--- config.mk ---
export PLATFORM = ihp-sg13g2
export DESIGN_NAME = tdc_time_encoder
export DESIGN_NICKNAME = d
export VERILOG_FILES = /design/src/rtl/tdc_time_encoder.sv
export SDC_FILE = /design/constraint.sdc
export NUM_CORES = 1
export LEC_CHECK = 0
export BUFFER_PORTS_ARGS = -buffer_cell sg13g2_buf_2
export CAP_MARGIN = 20
export CORE_ASPECT_RATIO = 1.2
export CORE_MARGIN = 20
export CORE_UTILIZATION = 58
export DETAILED_ROUTE_END_ITERATION = 10
export PLACE_DENSITY = 0.8
export SETUP_SLACK_MARGIN = 0.3
export SLEW_MARGIN = 20
export SYNTH_ARGS = -nofsm -noshare
export SYNTH_HDL_FRONTEND = slang
export SYNTH_SLANG_ARGS = --single-unit
--- constraint.sdc ---
create_clock -name iClk -period 10.2 [get_ports iClk]
set_input_delay 1.02 -clock iClk [delete_from_list [all_inputs] [get_ports iClk]]
set_output_delay 1.02 -clock iClk [all_outputs]
set_load 0.01 [all_outputs]
--- src/rtl/tdc_time_encoder.sv ---
// TDC back end: popcount-encodes start/stop thermometer words and counts coarse periods between them.
// One timestamped result per hit. oValid fires 3 edges after stop capture or saturation.
module tdc_time_encoder #(
  parameter int NUM_TAPS = 120,
  parameter int FINE_W   = 7,
  parameter int COARSE_W = 16
) (
  input  logic                iClk,
  input  logic                iRst,
  input  logic                iStartValid,
  input  logic [NUM_TAPS-1:0] iStartTaps,
  input  logic                iStopValid,
  input  logic [NUM_TAPS-1:0] iStopTaps,
  output logic                oValid,
  output logic [FINE_W-1:0]   oFineStart,
  output logic [FINE_W-1:0]   oFineStop,
  output logic [COARSE_W-1:0] oCoarse,
  output logic                oOverflow,
  output logic                oBusy,
  output logic                oError
);

  localparam int NGRP  = (NUM_TAPS + 7) / 8;
  localparam int PAD_W = NGRP * 8;
  localparam logic [COARSE_W-1:0] COARSE_LAST = COARSE_W'((1 << COARSE_W) - 2);

  typedef enum logic [1:0] {IDLE, RUN, ENCODE} state_t;

  state_t              state, state_next;
  logic [1:0]          phase;
  logic                start_acc, stop_acc, sat, err_next, done;
  logic [NUM_TAPS-1:0] start_word, stop_word;
  logic [PAD_W-1:0]    start_pad, stop_pad;
  logic [COARSE_W-1:0] coarse;
  logic                overflow;
  logic [3:0]          grp_start [NGRP];
  logic [3:0]          grp_stop  [NGRP];
  logic [3:0]          grp_start_c [NGRP];
  logic [3:0]          grp_stop_c  [NGRP];
  logic [FINE_W-1:0]   sum_start, sum_stop, sum_start_c, sum_stop_c;

  function automatic logic [3:0] pop8(input logic [7:0] b);
    logic [3:0] n;
    n = '0;
    for (int i = 0; i < 8; i++) n = n + {3'b000, b[i]};
    return n;
  endfunction

  always_ff @(posedge iClk or posedge iRst) begin
    if (iRst) begin
      state <= IDLE;
      phase <= '0;
    end else begin
      state <= state_next;
      phase <= (state == ENCODE) ? phase + 2'd1 : 2'd0;
    end
  end

  // Stop wins over saturation when both land on the same edge.
  always_comb begin
    state_next = state;
    start_acc  = 1'b0;
    stop_acc   = 1'b0;
    sat        = 1'b0;
    err_next   = 1'b0;
    done       = 1'b0;
    case (state)
      IDLE: begin
        if (iStartValid) begin
          start_acc = 1'b1;
          if (iStopValid) begin
            stop_acc   = 1'b1;
            state_next = ENCODE;
          end else begin
            state_next = RUN;
          end
        end else if (iStopValid) begin
          err_next = 1'b1;
        end
      end
      RUN: begin
        err_next = iStartValid;
        if (iStopValid) begin
          stop_acc   = 1'b1;
          state_next = ENCODE;
        end else if (coarse == COARSE_LAST) begin
          sat        = 1'b1;
          state_next = ENCODE;
        end
      end
      ENCODE: begin
        err_next = iStartValid | iStopValid;
        if (phase == 2'd2) begin
          done       = 1'b1;
          state_next = IDLE;
        end
      end
      default: state_next = IDLE;
    endcase
  end

  always_ff @(posedge iClk or posedge iRst) begin
    if (iRst) begin
      start_word <= '0;
      stop_word  <= '0;
      coarse     <= '0;
      overflow   <= 1'b0;
    end else begin
      if (start_acc) begin
        start_word <= iStartTaps;
        coarse     <= '0;
        overflow   <= 1'b0;
      end else if (state == RUN) begin
        coarse <= coarse + COARSE_W'(1);
      end
      if (stop_acc) begin
        stop_word <= iStopTaps;
      end else if (sat) begin
        stop_word <= '0;
        overflow  <= 1'b1;
      end
    end
  end

  assign start_pad = PAD_W'(start_word);
  assign stop_pad  = PAD_W'(stop_word);

  always_comb begin
    for (int g = 0; g < NGRP; g++) begin
      grp_start_c[g] = pop8(start_pad[g*8 +: 8]);
      grp_stop_c[g]  = pop8(stop_pad[g*8 +: 8]);
    end
  end

  always_comb begin
    sum_start_c = '0;
    sum_stop_c  = '0;
    for (int g = 0; g < NGRP; g++) begin
      sum_start_c = sum_start_c + FINE_W'(grp_start[g]);
      sum_stop_c  = sum_stop_c + FINE_W'(grp_stop[g]);
    end
  end

  // Two-stage popcount: 8-bit group sums, then the final adder tree.
  always_ff @(posedge iClk or posedge iRst) begin
    if (iRst) begin
      for (int g = 0; g < NGRP; g++) begin
        grp_start[g] <= '0;
        grp_stop[g]  <= '0;
      end
      sum_start <= '0;
      sum_stop  <= '0;
    end else if (state == ENCODE) begin
      for (int g = 0; g < NGRP; g++) begin
        grp_start[g] <= grp_start_c[g];
        grp_stop[g]  <= grp_stop_c[g];
      end
      sum_start <= sum_start_c;
      sum_stop  <= sum_stop_c;
    end
  end

  always_ff @(posedge iClk or posedge iRst) begin
    if (iRst) begin
      oValid     <= 1'b0;
      oFineStart <= '0;
      oFineStop  <= '0;
      oCoarse    <= '0;
      oOverflow  <= 1'b0;
      oBusy      <= 1'b0;
      oError     <= 1'b0;
    end else begin
      oValid <= done;
      oBusy  <= (state_next != IDLE);
      oError <= err_next;
      if (done) begin
        oFineStart <= sum_start;
        oFineStop  <= sum_stop;
        oCoarse    <= coarse;
        oOverflow  <= overflow;
      end
    end
  end

endmodule

--- ihp-sg13g2_excerpts/config.mk ---
# Excerpt of ihp-sg13g2/config.mk
# A value set with ?= is a default, which the design's own settings replace.
export DONT_USE_CELLS += \
sg13g2_lgcp_1 \
sg13g2_sighold \
sg13g2_slgcp_1 \
sg13g2_dfrbp_2
export MIN_ROUTING_LAYER    ?= Metal2
export MAX_ROUTING_LAYER    ?= Metal5
--- ihp-sg13g2_excerpts/tech.lef ---
# Excerpt of ihp-sg13g2/lef/sg13g2_tech.lef
LAYER Metal1
  TYPE ROUTING ;
  DIRECTION HORIZONTAL ;
  PITCH 0.42 ;
  WIDTH 0.16 ;
END Metal1
LAYER Metal2
  TYPE ROUTING ;
  DIRECTION VERTICAL ;
  PITCH 0.48 ;
  WIDTH 0.20 ;
END Metal2
LAYER Metal3
  TYPE ROUTING ;
  DIRECTION HORIZONTAL ;
  PITCH 0.42 ;
  WIDTH 0.20 ;
END Metal3
LAYER Metal4
  TYPE ROUTING ;
  DIRECTION VERTICAL ;
  PITCH 0.48 ;
  WIDTH 0.20 ;
END Metal4
LAYER Metal5
  TYPE ROUTING ;
  DIRECTION HORIZONTAL ;
  PITCH 0.42 ;
  WIDTH 0.20 ;
END Metal5
# Excerpt of ihp-sg13g2/lef/sg13g2_stdcell.lef
SITE CoreSite
  CLASS CORE ;
  SIZE 0.48 BY 3.78 ;
END CoreSite
--- ihp-sg13g2_excerpts/setRC.tcl ---
# Excerpt of ihp-sg13g2/setRC.tcl
# Resistance in kohm and capacitance in pF, per um of wire. Final timing uses extracted values instead.
set_layer_rc -layer Metal2 -resistance 2.53519E-03 -capacitance 1.69121E-04
set_layer_rc -layer Metal3 -resistance 1.54329E-03 -capacitance 1.82832E-04
set_layer_rc -layer Metal4 -resistance 6.31424E-04 -capacitance 1.66454E-04
set_layer_rc -layer Metal5 -resistance 6.84051E-04 -capacitance 8.57431E-05
set_wire_rc -signal -resistance 2.07259E-03 -capacitance 1.73072E-04
set_wire_rc -clock -resistance 2.48603E-03 -capacitance 1.44812E-04
--- ihp-sg13g2_excerpts/cells.lib ---
/* Parts of the Liberty data used for synthesis and timing (excerpt, values as in the source).
   Cells: for some kinds of gate, the type with the most instances after synthesis (run 1). Some
   cells of the worst setup path after synthesis (run 1) are included. Some of that path's arcs have
   their delay table, with only the index points near the path's slews and loads. Of an arc's
   conditions, only those that set its delay on the path are kept. Further tables are examples, with
   their first few index points only. Everything else is left out. */
/* ihp-sg13g2/lib/sg13g2_stdcell_typ_1p20V_25C.lib */
library (sg13g2_stdcell_typ_1p20V_25C) {
  delay_model : table_lookup;
  capacitive_load_unit (1,pf);
  leakage_power_unit : "1pW";
  time_unit : "1ns";
  voltage_unit : "1V";
  nom_temperature : 25;
  nom_voltage : 1.2;
  operating_conditions (sg13g2_stdcell_typ_1p20V_25C) {
    process : 1;
    temperature : 25;
    voltage : 1.2;
  }
  power_lut_template (POWER_7x7ds1) {
    variable_1 : input_transition_time;
    variable_2 : total_output_net_capacitance;
  }
  lu_table_template (TIMING_DELAY_7x7ds1) {
    variable_1 : input_net_transition;
    variable_2 : total_output_net_capacitance;
  }
  power_lut_template (passive_POWER_7x1ds1) {
    variable_1 : input_transition_time;
  }
  cell (sg13g2_buf_8) {
    area : 23.5872;
    pin (X) {
      direction : "output";
      function : "A";
      max_capacitance : 2.4;
      timing () {
        related_pin : "A";
        timing_sense : positive_unate;
        timing_type : combinational;
        cell_fall (TIMING_DELAY_7x7ds1) {
          index_1 ("0.0186, 0.0966");
          index_2 ("0.001, 0.1872");
          values ( \
            "0.0630408, 0.128584", \
            "0.100198, 0.166951" \
          );
        }
      }
    }
    pin (A) {
      direction : "input";
      capacitance : 0.00856578;
      rise_capacitance : 0.00870885;
      fall_capacitance : 0.00842272;
    }
  }
  cell (sg13g2_dfrbpq_1) {
    area : 48.9888;
    cell_leakage_power : 510.516;
    pin (Q) {
      direction : "output";
      function : "IQ";
      max_capacitance : 0.3;
      timing () {
        related_pin : "CLK";
        timing_sense : non_unate;
        timing_type : rising_edge;
        cell_fall (TIMING_DELAY_7x7ds1) {
          index_1 ("0.0186, 0.0966");
          index_2 ("0.001, 0.0234");
          values ( \
            "0.154285, 0.209118", \
            "0.191894, 0.246853" \
          );
        }
      }
    }
    pin (CLK) {
      direction : "input";
      capacitance : 0.00276968;
      rise_capacitance : 0.00296935;
      fall_capacitance : 0.00253673;
      internal_power () {
        rise_power (passive_POWER_7x1ds1) {
          index_1 ("0.0186, 0.0966");
          values ( \
            "0.0110468, 0.0106605" \
          );
        }
      }
    }
    pin (D) {
      direction : "input";
      capacitance : 0.00141962;
      rise_capacitance : 0.00140953;
      fall_capacitance : 0.00142972;
    }
    pin (RESET_B) {
      direction : "input";
      capacitance : 0.00508666;
      rise_capacitance : 0.00509659;
      fall_capacitance : 0.00507838;
    }
    ff (IQ,IQN) {
      clear : "RESET_B'";
      clocked_on : "CLK";
      next_state : "D";
    }
  }
  cell (sg13g2_nand4_1) {
    area : 10.8864;
    pin (Y) {
      direction : "output";
      function : "!(A*B*C*D)";
      max_capacitance : 0.3;
      timing () {
        related_pin : "A";
        timing_sense : negative_unate;
        timing_type : combinational;
        cell_fall (TIMING_DELAY_7x7ds1) {
          index_1 ("0.0186, 0.0966, 0.174");
          index_2 ("0.001, 0.0234, 0.039");
          values ( \
            "0.0571422, 0.23621, 0.358715", \
            "0.0832838, 0.269501, 0.392465", \
            "0.101703, 0.302745, 0.426483" \
          );
        }
      }
    }
    pin (A) {
      direction : "input";
      capacitance : 0.00287103;
      rise_capacitance : 0.00290247;
      fall_capacitance : 0.00283958;
    }
    pin (B) {
      direction : "input";
      capacitance : 0.00301034;
      rise_capacitance : 0.00310698;
      fall_capacitance : 0.00291369;
    }
    pin (C) {
      direction : "input";
      capacitance : 0.00302907;
      rise_capacitance : 0.00313842;
      fall_capacitance : 0.00291972;
    }
    pin (D) {
      direction : "input";
      capacitance : 0.00299934;
      rise_capacitance : 0.00312127;
      fall_capacitance : 0.00287742;
    }
  }
  cell (sg13g2_nor2_1) {
    area : 7.2576;
    pin (Y) {
      direction : "output";
      function : "!(A+B)";
      max_capacitance : 0.3;
      timing () {
        related_pin : "A";
        timing_sense : negative_unate;
        timing_type : combinational;
        cell_fall (TIMING_DELAY_7x7ds1) {
          index_1 ("0.0966, 0.174, 0.3294");
          index_2 ("0.001, 0.0234");
          values ( \
            "0.0514367, 0.123247", \
            "0.0665129, 0.158645", \
            "0.0866908, 0.21205" \
          );
        }
      }
    }
    pin (A) {
      direction : "input";
      capacitance : 0.00304068;
      rise_capacitance : 0.00301218;
      fall_capacitance : 0.00306918;
    }
    pin (B) {
      direction : "input";
      capacitance : 0.00291906;
      rise_capacitance : 0.00299277;
      fall_capacitance : 0.00284534;
    }
  }
  cell (sg13g2_o21ai_1) {
    area : 9.072;
    cell_leakage_power : 126.64;
    pin (Y) {
      direction : "output";
      function : "!((A1+A2)*B1)";
      max_capacitance : 0.3;
      timing () {
        related_pin : "A2";
        timing_sense : negative_unate;
        timing_type : combinational;
        cell_fall (TIMING_DELAY_7x7ds1) {
          index_1 ("0.0186, 0.0966, 0.174");
          index_2 ("0.001, 0.0234");
          values ( \
            "0.0393224, 0.133673", \
            "0.0625656, 0.168741", \
            "0.0752713, 0.197652" \
          );
        }
      }
    }
    pin (A1) {
      direction : "input";
      capacitance : 0.00337155;
      rise_capacitance : 0.00346418;
      fall_capacitance : 0.00327892;
    }
    pin (A2) {
      direction : "input";
      capacitance : 0.0033406;
      rise_capacitance : 0.00352754;
      fall_capacitance : 0.00315366;
    }
    pin (B1) {
      direction : "input";
      capacitance : 0.00320963;
      rise_capacitance : 0.00329962;
      fall_capacitance : 0.00311964;
    }
  }
  cell (sg13g2_xnor2_1) {
    area : 14.5152;
    cell_leakage_power : 194.767;
    pin (Y) {
      direction : "output";
      function : "!(A^B)";
      max_capacitance : 0.3;
      timing () {
        related_pin : "B";
        timing_sense : positive_unate;
        timing_type : combinational;
        when : "A";
        cell_rise (TIMING_DELAY_7x7ds1) {
          index_1 ("0.0186, 0.0966, 0.174");
          index_2 ("0.001, 0.0234");
          values ( \
            "0.0680719, 0.134896", \
            "0.100331, 0.168662", \
            "0.121679, 0.190904" \
          );
        }
      }
      timing () {
        related_pin : "B";
        timing_sense : non_unate;
        timing_type : combinational;
        cell_rise (TIMING_DELAY_7x7ds1) {
          index_1 ("0.0186, 0.0966, 0.174");
          index_2 ("0.001, 0.0234");
          values ( \
            "0.04714, 0.18021", \
            "0.0754391, 0.216223", \
            "0.0931871, 0.250497" \
          );
        }
      }
      internal_power () {
        related_pin : "B";
        rise_power (POWER_7x7ds1) {
          index_1 ("0.0186, 0.0966");
          index_2 ("0.001, 0.0234, 0.039");
          values ( \
            "0.00795466, 0.0079216, 0.00774113", \
            "0.00761747, 0.00777512, 0.00773681" \
          );
        }
      }
    }
    pin (A) {
      direction : "input";
      capacitance : 0.00562179;
      rise_capacitance : 0.00565498;
      fall_capacitance : 0.0055886;
    }
    pin (B) {
      direction : "input";
      capacitance : 0.00508831;
      rise_capacitance : 0.00510961;
      fall_capacitance : 0.00506701;
    }
  }
}
# Use of the excerpt's cells after synthesis (run 1)
[synth_cell_usage]
columns = ["cell_type", "n", "area_um2"]
rows = [
  ["o21ai_1", 534, 4844.4],
  ["dfrbpq_1", 429, 21016.2],
  ["xnor2_1", 403, 5849.6],
  ["nor2_1", 226, 1640.2],
  ["nand4_1", 27, 293.9],
  ["buf_8", 12, 283.0],
  ["other types (32)", 1862, 17136.6],
  ["total", 3493, 51064.0],
]

# Cell delays on the worst setup path before layout (run 1)
# Ideal clock, no wire load.
[synth_path_start]
kind = "register to register"
launch_clock_arrival_ns = 0.0000
[synth_path_arcs]
columns = ["cell_type", "arc", "edges", "input_transition_ns", "output_load_pF", "arc_delay_ns", "t_out_ns"]
rows = [
  ["dfrbpq_1", "CLK -> Q", "rise -> fall", 0.0000, 0.0084, 0.1635, 0.1635],
  ["buf_8", "A -> X", "fall -> fall", 0.0358, 0.0145, 0.0760, 0.2395],
  ["xnor2_1", "A -> Y", "fall -> fall", 0.0217, 0.0101, 0.1121, 0.3515],
  ["xnor2_1", "B -> Y", "fall -> fall", 0.0792, 0.0084, 0.1277, 0.4792],
  ["buf_8", "A -> X", "fall -> fall", 0.0716, 0.0288, 0.0982, 0.5774],
  ["o21ai_1", "A2 -> Y", "fall -> rise", 0.0280, 0.0029, 0.0755, 0.6529],
  ["nand4_1", "A -> Y", "rise -> fall", 0.0669, 0.0117, 0.1609, 0.8138],
  ["nor4_2", "A -> Y", "fall -> rise", 0.1660, 0.0051, 0.1766, 0.9904],
  ["xnor2_1", "B -> Y", "rise -> rise", 0.1110, 0.0118, 0.1483, 1.1386],
  ["xnor2_1", "A -> Y", "rise -> rise", 0.1365, 0.0052, 0.1279, 1.2666],
  ["xor2_1", "B -> X", "rise -> rise", 0.0879, 0.0146, 0.1819, 1.4484],
  ["xnor2_1", "A -> Y", "rise -> rise", 0.1531, 0.0174, 0.2002, 1.6486],
  ["nor2_1", "A -> Y", "rise -> fall", 0.1838, 0.0032, 0.0768, 1.7255],
  ["o21ai_1", "A2 -> Y", "fall -> rise", 0.0505, 0.0039, 0.0910, 1.8165],
  ["buf_4", "A -> X", "rise -> rise", 0.0790, 0.0148, 0.1146, 1.9311],
  ["a21oi_1", "A2 -> Y", "rise -> fall", 0.0346, 0.0057, 0.0700, 2.0011],
  ["nor4_2", "B -> Y", "fall -> rise", 0.0705, 0.0051, 0.1480, 2.1491],
  ["xnor2_1", "B -> Y", "rise -> rise", 0.1128, 0.0035, 0.1125, 2.2616],
  ["o21ai_1", "A2 -> Y", "rise -> fall", 0.0744, 0.0014, 0.0579, 2.3195],
]
[synth_capture]
arrival_ns = 2.3195
required_ns = 10.0785
setup_slack_ns = 7.7590

==> results_dict.tcl, run 1 <==
set metrics [dict create \
    taps 0 \
    post-synth-top-area-cell "sg13g2_dfrbpq_1" \
    holdWs_ns 0.281 \
    gpl_wtd_cong 0.564 \
    drc 0 \
    nNetsFinal 3849 \
    seq_area_um2 21000 \
    routed_wirelength_um 88200 \
    timing.critical_path.cells "o21ai_1, a22oi_1, o21ai_1, a21oi_1, o21ai_1, nand4_1, nand2_2, xnor2_1, xnor2_1, xor2_1, xnor2_1, a221oi_1, nor4_2, xnor2_1, o21ai_1" \
    final-max-slew-violation-count 0 \
    start_kind "flop" \
    drt_iter0_drcs 1139 \
    start_util_pct 58.8 \
    combinational_family_with_the_most_area_after_synthesis "simple AND/OR/NAND/NOR gates" \
    maxSlewHeadroom_pct 82.9 \
    synth_sequential_area_ratio_pct 41.2 \
    postCtsSetupRepairBufs 0 \
    cap_violations 0 \
    fin_area_um2 54400 \
    route.detailed.wl_per_inst_um 24.5 \
    routed_via_density 6.17 \
    synthCells 3493 \
    synthSimpleGateAreaFrac_pct 16.0 \
    run_status "finished clean" \
    layout.filler_cells 4424 \
    rsz0062_at_grt "no" \
    port-buffer-count 277 \
    die_area_um2 113000 \
    fmax_ghz 0.350 \
    timing_worst_slew_pin_value_ns 0.429 \
    final.period_utilization_pct 28.0 \
    worstSetupPathType "reg -> reg" \
    cp_top_delay_family "compound AO/OA/AOI/OAI gates" \
    grt_first_pass_wirelength_um 138000 \
    multi_input_gate_area_in_the_final_layout_um2 25200 \
    worst_hold_stages 2 \
    clkSlewWorstSetupHoldPaths_ns 0.03 \
    leading_register_cell_type_out_of_synthesis "sg13g2_dfrbpq_1" \
    design.portCount 278 \
    post_synthesis_instance_area_um2 51100 \
    preCtsSetupSlack_ns 7.29 \
    timing.reg2reg.worst_path_depth 15 \
    synth-seq-cells 429 \
    placement.cell_area_um2 51400 \
    via_count_of_the_first_global_routing_pass 21500 \
    setup-violations-final 0 \
    worst_ep_arrival_time_ns 3.03 \
    timing.final.ws_setup_ns 7.35 \
    area_contributors_post_synth "sg13g2_dfrbpq_1 41%, sg13g2_xnor2_1 11%, sg13g2_o21ai_1 9.5%, sg13g2_buf_1 5.3%, sg13g2_mux2_1 4.9%" \
    clock_tree.htree_level_count 3 \
    detail_route.first_pass.iterations 5 \
    stage_delay_of_the_slowest_cell_on_the_critical_path_ns 0.36 \
    postCtsResizedCells 0 \
    n_antenna_cell 0 \
    dp_hpwl_um 69800 \
    num_cts_buffers 63 \
    synth.distinct_cells 38 \
    crit_buf_inv 0 \
    dieHeight_um 365 \
    areaGrowthSynthToFinish_pct 6.53 \
    hold_violation_total_from_the_final_report 0 \
    std_cell_rows 85 \
    fanout_violations 0 \
    post_route_cells_drive_above_1_share_pct 9.79 \
    coreArea_um2 86800 \
    timing.critical_path.required_ns 10.37 \
    clockBufferDepth 3 \
    tns_ns 0 \
    antenna_violations_before_repair 0 \
    grt_overflow_total 0 \
    drtAntennaViolNets 0 \
    timing.clock.skew_ns 0.0115 \
    synth_top_cell_area_share_pct 41.2 \
    dieWidth_um 311 \
    mappedNetlistNets 3737 \
    synth-compound-area-share_pct 16.0 \
    cp-end-kind "flop" \
    track_usage_pct 9.94 \
    cts_tree "done" \
    routed-via-count 22200 \
    cp_slowest_cell "sg13g2_o21ai_1" \
    root_buffer "sg13g2_buf_16" \
    muxShareOfSynthArea_pct 4.98 \
    highest_count_cells_in_the_layout_ignoring_fill_and_taps "534 x sg13g2_o21ai_1, 429 x sg13g2_dfrbpq_1, 403 x sg13g2_xnor2_1" \
    yosys.area_share.xor_xnor_pct 12.3 \
    mostFrequentLayoutCell "sg13g2_o21ai_1" \
    final_period_minus_worst_setup_slack_ns 2.85 \
    worstPathMaxFanout 8 \
    hold_buffers 0 \
    cp_num_cells 15 \
    ys.warnings.count 1 \
    worst_skew_pair.late_latency_ns 0.29 \
    cts_num_sinks 429 \
    postSynthAreaPerCell_um2 14.6 \
    grt_max_degree 9 \
    hold_class "reg -> reg" \
]
-- through the flow --
step / utilization [%] / std cells
after floorplan: - / 3493
after global placement: 59.2 / 3540
after detailed placement: 59.2 / 3540
after CTS: 62.7 / 3606
after global routing: 62.7 / 3606
final: 62.7 / 3606
-- tightest hold or removal path: cells and delay by family (launching register included) --
family	cells	cell delay, ns
flops	1	0.17
simple gates	1	0.04
compound gates	1	0.04
-- cell usage after synthesis (6+ instances only) --
cell type / count
sg13g2_o21ai_1: 534
sg13g2_dfrbpq_1: 429
sg13g2_xnor2_1: 403
sg13g2_buf_1: 374
sg13g2_nand2_1: 274
sg13g2_inv_1: 235
sg13g2_nor2_1: 226
sg13g2_nand3_1: 209
sg13g2_a21oi_1: 198
sg13g2_mux2_1: 138
sg13g2_nand2b_1: 68
sg13g2_a22oi_1: 60
sg13g2_a21o_1: 54
sg13g2_and2_1: 48
sg13g2_or3_1: 36
sg13g2_xor2_1: 31
sg13g2_nand4_1: 27
sg13g2_or2_1: 25
sg13g2_buf_2: 22
sg13g2_buf_4: 18
sg13g2_nor2b_1: 13
sg13g2_nor3_1: 13
sg13g2_buf_8: 12
sg13g2_a221oi_1: 11
sg13g2_nor4_1: 9
sg13g2_and3_1: 6
-- layer usage --
metal   routed length [um]  share of wire, %  GRT usage, %  vias to the layer above
Metal3               36800                42          14.9                      389
Metal1                   -                 -             -                    12000
Metal2               49200                56          26.1                     9827
Metal4                2220               2.5        0.0415                        2
Metal5                  20             0.023             0                        -
-- final cells by class --
type                       instances  area share (%)
clock buffer                      66            5.46
inverter                         237            2.38
multi-input combinational       2398            46.3
sequential                       429            38.6
timing repair buffer             476            7.27
-- cell families after synthesis --
logic type | Yosys count
compound gates | 858
xor+xnor | 434
buf+inv | 666
flops | 429
mux | 139
simple gates | 967
-- sequential cells by signal, indices dropped and copies added, names as in the netlist, 2 cells and up --
register    count
stop_pad      120
sum_start       7
oFineStart      7
sum_stop        7
start_pad     120
phase           2
oFineStop       7
grp_start      60
state           2
grp_stop       60
oCoarse        16
coarse         16
-- worst paths after layout --
check / from / end / slack [ns]
min in group asynchronous: iRst / start_pad[102] / 1.04
max reg2reg: grp_stop[17] / sum_stop[6] / 7.35
max in group asynchronous: iRst / grp_start[2] / 7.64
min reg2reg: sum_stop[5] / sum_stop[5] / 0.28
max: grp_stop[17] / sum_stop[6] / 7.35
min: sum_stop[5] / sum_stop[5] / 0.28
Power of run 1 is left out: the tool's default activity adds up to more than one toggle a clock period on the data nets, which glitch-free logic cannot reach.
==> inputs of run 2 (changes only) <==
==> constraint.sdc (replaced) <==
create_clock -name iClk -period 2.8 [get_ports iClk]
set_input_delay 0.28 -clock iClk [delete_from_list [all_inputs] [get_ports iClk]]
set_output_delay 0.28 -clock iClk [all_outputs]
set_load 0.01 [all_outputs]
==> results_dict.tcl, run 2 (synthesized netlist as in run 1, its figures left out) <==
set metrics [dict create \
    tns_ns 0 \
    hold_class "in -> reg" \
    grt_first_pass_wirelength_um 141000 \
    stage_delay_of_the_slowest_cell_on_the_critical_path_ns 0.20 \
    clockBufferDepth 3 \
    via_count_of_the_first_global_routing_pass 22200 \
    hold_violation_total_from_the_final_report 0 \
    run_status "finished clean" \
    seq_area_um2 21000 \
    dieHeight_um 365 \
    detail_route.first_pass.iterations 5 \
    ff_to_ff_start "grp_stop[18]" \
    port-buffer-count 277 \
    worstPathMaxFanout 6 \
    rsz0062_at_grt "yes" \
    coreArea_um2 86800 \
    routed_via_density 6.19 \
    wl_on_metal2_um 50700 \
    die_area_um2 113000 \
    maxSlewHeadroom_pct 76.1 \
    fmax_ghz 0.383 \
    final-max-slew-violation-count 0 \
    areaGrowthSynthToFinish_pct 8.87 \
    n_antenna_cell 0 \
    layout.filler_cells 4385 \
    routed-via-count 23100 \
    mostFrequentLayoutCell "sg13g2_o21ai_1" \
    crit_top_cell "sg13g2_xnor2_1" \
    worst_hold_stages 3 \
    clkSlewWorstSetupHoldPaths_ns 0.03 \
    design.portCount 278 \
    root_buffer "sg13g2_buf_16" \
    drtAntennaViolNets 0 \
    cap_violations 0 \
    worstSetupPathType "reg -> reg" \
    cp-end-kind "flop" \
    drc 0 \
    timing.final.ws_setup_ns 0.189 \
    dp_hpwl_um 70400 \
    final.period_utilization_pct 93.3 \
    dieWidth_um 311 \
    grt_overflow_total 0 \
    timing.critical_path.cells "o21ai_1, a22oi_1, o21ai_1, nand4_1, buf_4, nand3_1, buf_2, nand4_1, nand2_2, xnor2_1, xnor2_1, xor2_1, xnor2_1, a221oi_1, nor4_2, xnor2_1, o21ai_1" \
    hold_buffers 0 \
    fanout_violations 0 \
    top_layer "Metal5" \
    detailroute.wirelength.metal4_um 3030 \
    highest_count_cells_in_the_layout_ignoring_fill_and_taps "534 x sg13g2_o21ai_1, 412 x sg13g2_dfrbpq_1, 403 x sg13g2_xnor2_1" \
    cts_tree "done" \
    grt_max_degree 9 \
    std_cell_rows 85 \
    placedCellCount 3578 \
    worst_ep_arrival_time_ns 2.77 \
    worst_skew_pair.late_latency_ns 0.29 \
    layout.cells.non_filler 3734 \
    cp_slowest_cell "sg13g2_dfrbpq_2" \
    start_kind "flop" \
    cts_num_sinks 429 \
    multi_input_gate_area_in_the_final_layout_um2 25300 \
    timing_worst_slew_pin_value_ns 0.600 \
    num_cts_buffers 63 \
    preCtsSetupSlack_ns 0.0903 \
    worst_r2r_endpoint "sum_stop[6]" \
    gpl_wtd_cong 0.568 \
    taps 0 \
    track_usage_pct 10.2 \
    hold_path_end "start_pad[8]" \
    final_period_minus_worst_setup_slack_ns 2.61 \
    setup-violations-final 0 \
    post_route_cells_drive_above_1_share_pct 11.5 \
    hold_path.startpoint "iStartTaps[8]" \
    timing.reg2reg.worst_path_depth 17 \
    timing.clock.skew_ns 0.00712 \
    antenna_violations_before_repair 0 \
    clock_tree.htree_level_count 3 \
    reg2reg_setup_slack_ns 0.19 \
    start_util_pct 58.8 \
    drt_iter0_drcs 1164 \
    nNetsFinal 3977 \
    route.detailed.wl_per_inst_um 24.4 \
    final_core_utilization_pct 64.0 \
    routed_wirelength_um 91100 \
    wl_metal3_um 37400 \
    timing.critical_path.required_ns 2.96 \
]
-- run 2: timing repair --
| item | in CTS | in global routing |
|---|---|---|
| setup buffers | 55 | 35 |
| pin swaps | 39 | 59 |
| resized for setup | 14 | 30 |
| setup endpoints to repair | 5 | 7 |
-- run 2: metal layers --
layer	track usage, %	vias up
Metal1	-	12300
Metal2	26.7	10300
Metal4	0.166	2
Metal5	0	-
Metal3	15.1	533
-- run 2: how the worst max path moves through the flow --
stage	startpoint	endpoint	slack, ns	cells past startpoint
floorplan	grp_stop[19]	sum_stop[6]	0.36	18
global placement	grp_stop[6]	sum_stop[6]	0.15	15
detailed placement	grp_stop[18]	sum_stop[6]	0.09	15
CTS	grp_stop[19]	sum_stop[6]	0.29	19
global route	grp_stop[56]	sum_stop[6]	-0.01	15
finish	grp_stop[18]	sum_stop[6]	0.19	17
-- run 2: metrics by stage --
step           hold slack, ns  instance area [um2]
6_report                0.149                55600
3_3_place_gp            0.267                51800
5_1_grt                0.0962                55600
2_1_floorplan           0.252                51100
4_1_cts                0.0925                55200
3_5_place_dp            0.272                51800
-- run 2: cell type report --
class	instances	share of cell area [%]
Timing Repair Buffer	604	9.03
Clock buffer	66	5.35
Multi-Input combinational cell	2398	45.4
Inverter	237	2.34
Sequential cell	429	37.9
-- run 2: worst max-delay path: cells and delay by family, from the launching register on --
kind            cells  cell delay, ns
xor+xnor            5            0.72
compound gates      5            0.68
simple gates        5            0.67
flops               1            0.20
buf+inv             2            0.22
Power of run 2 is left out for the same reason.
==> inputs of run 3 (changes only) <==
--- a/config.mk
+++ b/config.mk
@@ -6,12 +6,12 @@
 export NUM_CORES = 1
 export LEC_CHECK = 0
 export BUFFER_PORTS_ARGS = -buffer_cell sg13g2_buf_2
-export CAP_MARGIN = 20
+export CAP_MARGIN = 5
 export CORE_ASPECT_RATIO = 1.2
 export CORE_MARGIN = 20
 export CORE_UTILIZATION = 58
 export DETAILED_ROUTE_END_ITERATION = 10
-export PLACE_DENSITY = 0.8
+export PLACE_DENSITY = 0.76
 export SETUP_SLACK_MARGIN = 0.3
 export SLEW_MARGIN = 20
 export SYNTH_ARGS = -nofsm -noshare
==> constraint.sdc (replaced) <==
create_clock -name iClk -period 2.8 [get_ports iClk]
set_input_delay 0.28 -clock iClk [delete_from_list [all_inputs] [get_ports iClk]]
set_output_delay 0.28 -clock iClk [all_outputs]
set_load 0.005 [all_outputs]
==> results_dict.tcl, run 3 (synthesized netlist as in run 1, its figures left out) <==
set metrics [dict create \
    timing.critical_path.required_ns 2.97 \
    timing_worst_slew_pin_value_ns 0.450 \
    grt_max_degree 9 \
    root_buffer "sg13g2_buf_16" \
    via_count_of_the_first_global_routing_pass 23500 \
    die_area_um2 113000 \
    clkSlewWorstSetupHoldPaths_ns 0.03 \
    areaGrowthSynthToFinish_pct 9.25 \
    run_status "complete, but fails checks" \
    start_kind "flop" \
    highest_count_cells_in_the_layout_ignoring_fill_and_taps "534 x sg13g2_o21ai_1, 407 x sg13g2_dfrbpq_1, 403 x sg13g2_xnor2_1" \
    taps 0 \
    drc 0 \
    post_route_cells_drive_above_1_share_pct 11.9 \
    routed-via-count 24300 \
    worstPathMaxFanout 4 \
    nNetsFinal 3993 \
    cap_violations 0 \
    drtAntennaViolNets 0 \
    track_usage_pct 11.1 \
    dieHeight_um 365 \
    maxSlewHeadroom_pct 82.1 \
    fanout_violations 0 \
    top_layer "Metal5" \
    routed_wirelength_um 99600 \
    mostFrequentLayoutCell "sg13g2_o21ai_1" \
    start_util_pct 58.8 \
    port-buffer-count 277 \
    clockBufferDepth 3 \
    final_period_minus_worst_setup_slack_ns 2.87 \
    hold_buffers 0 \
    design.portCount 278 \
    detail_route.first_pass.iterations 5 \
    n_antenna_cell 0 \
    antenna_violations_before_repair 1 \
    clock_tree.htree_level_count 3 \
    cts_tree "done" \
    fmax_ghz 0.348 \
    wl_metal3_um 38900 \
    cts_num_sinks 429 \
    timing.final.ws_setup_ns -0.0715 \
    route.detailed.wl_per_inst_um 26.6 \
    rsz0062_at_grt "yes" \
    num_cts_buffers 63 \
    final.period_utilization_pct 103 \
    grt_first_pass_wirelength_um 154000 \
    gpl_wtd_cong 0.560 \
    final-max-slew-violation-count 0 \
    worst_hold_stages 3 \
    grt_overflow_total 0 \
    cp-end-kind "flop" \
    std_cell_rows 85 \
    violations "setup timing" \
    coreArea_um2 86800 \
    detailroute.wirelength.metal4_um 6240 \
    routed_via_density 6.49 \
    worstSetupPathType "reg -> reg" \
    timing.reg2reg.worst_path_depth 18 \
    dieWidth_um 311 \
    worst_ep_arrival_time_ns 3.04 \
    timing.clock.skew_ns 0.00869 \
    hold_class "in -> reg" \
    dp_hpwl_um 76200 \
    worst_skew_pair.late_latency_ns 0.29 \
    fin_area_um2 55800 \
    placement.cell_area_um2 51700 \
    hold_violation_total_from_the_final_report 0 \
    holdWs_ns 0.156 \
    wl_on_metal2_um 54400 \
    setup-violations-final 2 \
    drt_iter0_drcs 1566 \
]
[run 3: changes by cell type in the layout (fill, tap and decap cells not counted), moves of 2 or more]
cell	change
sg13g2_buf_1	+15
sg13g2_a21oi_1	-5
sg13g2_a21oi_2	+5
sg13g2_dfrbpq_1	-5
sg13g2_dfrbpq_2	+5
sg13g2_nor3_1	-3
sg13g2_nor3_2	+3
sg13g2_buf_2	+2
sg13g2_nor2_1	-2
sg13g2_nor2_2	+2
[run 3: through the flow]
stage | TNS (ns) | setup WS, ns | cells | util (%)
after floorplan | 0 | 0.359 | 3493 | -
after global placement | 0 | 0.0710 | 3563 | 59.5
after detailed placement | -0.0885 | -0.0885 | 3563 | 59.5
after CTS | 0 | 0.198 | 3699 | 63.6
after global routing | -0.496 | -0.171 | 3750 | 64.3
final | -0.0865 | -0.0715 | 3750 | 64.3
[run 3: layout make-up]
type | count | area, um2
fillers | 4286 | 31000
flip-flops and latches | 429 | 21100
inverters | 237 | 1300
multi-input cells | 2398 | 25300
clock buffers | 66 | 2970
repair buffers | 620 | 5130
[run 3: metal layers]
metal   GRT usage [%]  vias to the layer above
Metal3           15.4                      925
Metal2           29.7                    11100
Metal4          0.808                        8
Metal1              -                    12300
Metal5              0                        -
[run 3: path summary, 6_finish.rpt]
check                                from             to  slack, ns
setup / recovery             grp_stop[18]    sum_stop[6]      -0.07
hold / removal             iStartTaps[96]  start_pad[96]       0.16
setup reg to reg             grp_stop[18]    sum_stop[6]      -0.07
hold reg to reg              sum_start[5]   sum_start[5]       0.28
max in group asynchronous            iRst   stop_pad[85]       1.63
min in group asynchronous            iRst  grp_start[13]       0.35
[run 3: repair_timing]
item                       in CTS  in global routing
gates cloned                    0                  0
setup endpoints to repair       7                  7
setup buffers                  70                 51
pin swaps                      52                 77
gates resized for setup        22                 38
[run 3: critical path, cell delays in order (launching register included)]
cell and delay [ns]:
sg13g2_dfrbpq_2 0.20, sg13g2_buf_1 0.11, sg13g2_or2_1 0.12, sg13g2_nand4_1 0.23
sg13g2_nand3_1 0.12, sg13g2_nand4_1 0.18, sg13g2_buf_2 0.14, sg13g2_a221oi_1 0.23
sg13g2_nor2_1 0.11, sg13g2_and4_2 0.13, sg13g2_nor4_2 0.15, sg13g2_xnor2_1 0.12
sg13g2_buf_2 0.13, sg13g2_buf_2 0.09, sg13g2_xor2_1 0.15, sg13g2_a221oi_1 0.14
sg13g2_nor4_2 0.18, sg13g2_xnor2_1 0.12, sg13g2_o21ai_1 0.07
Power of run 3 is left out for the same reason.
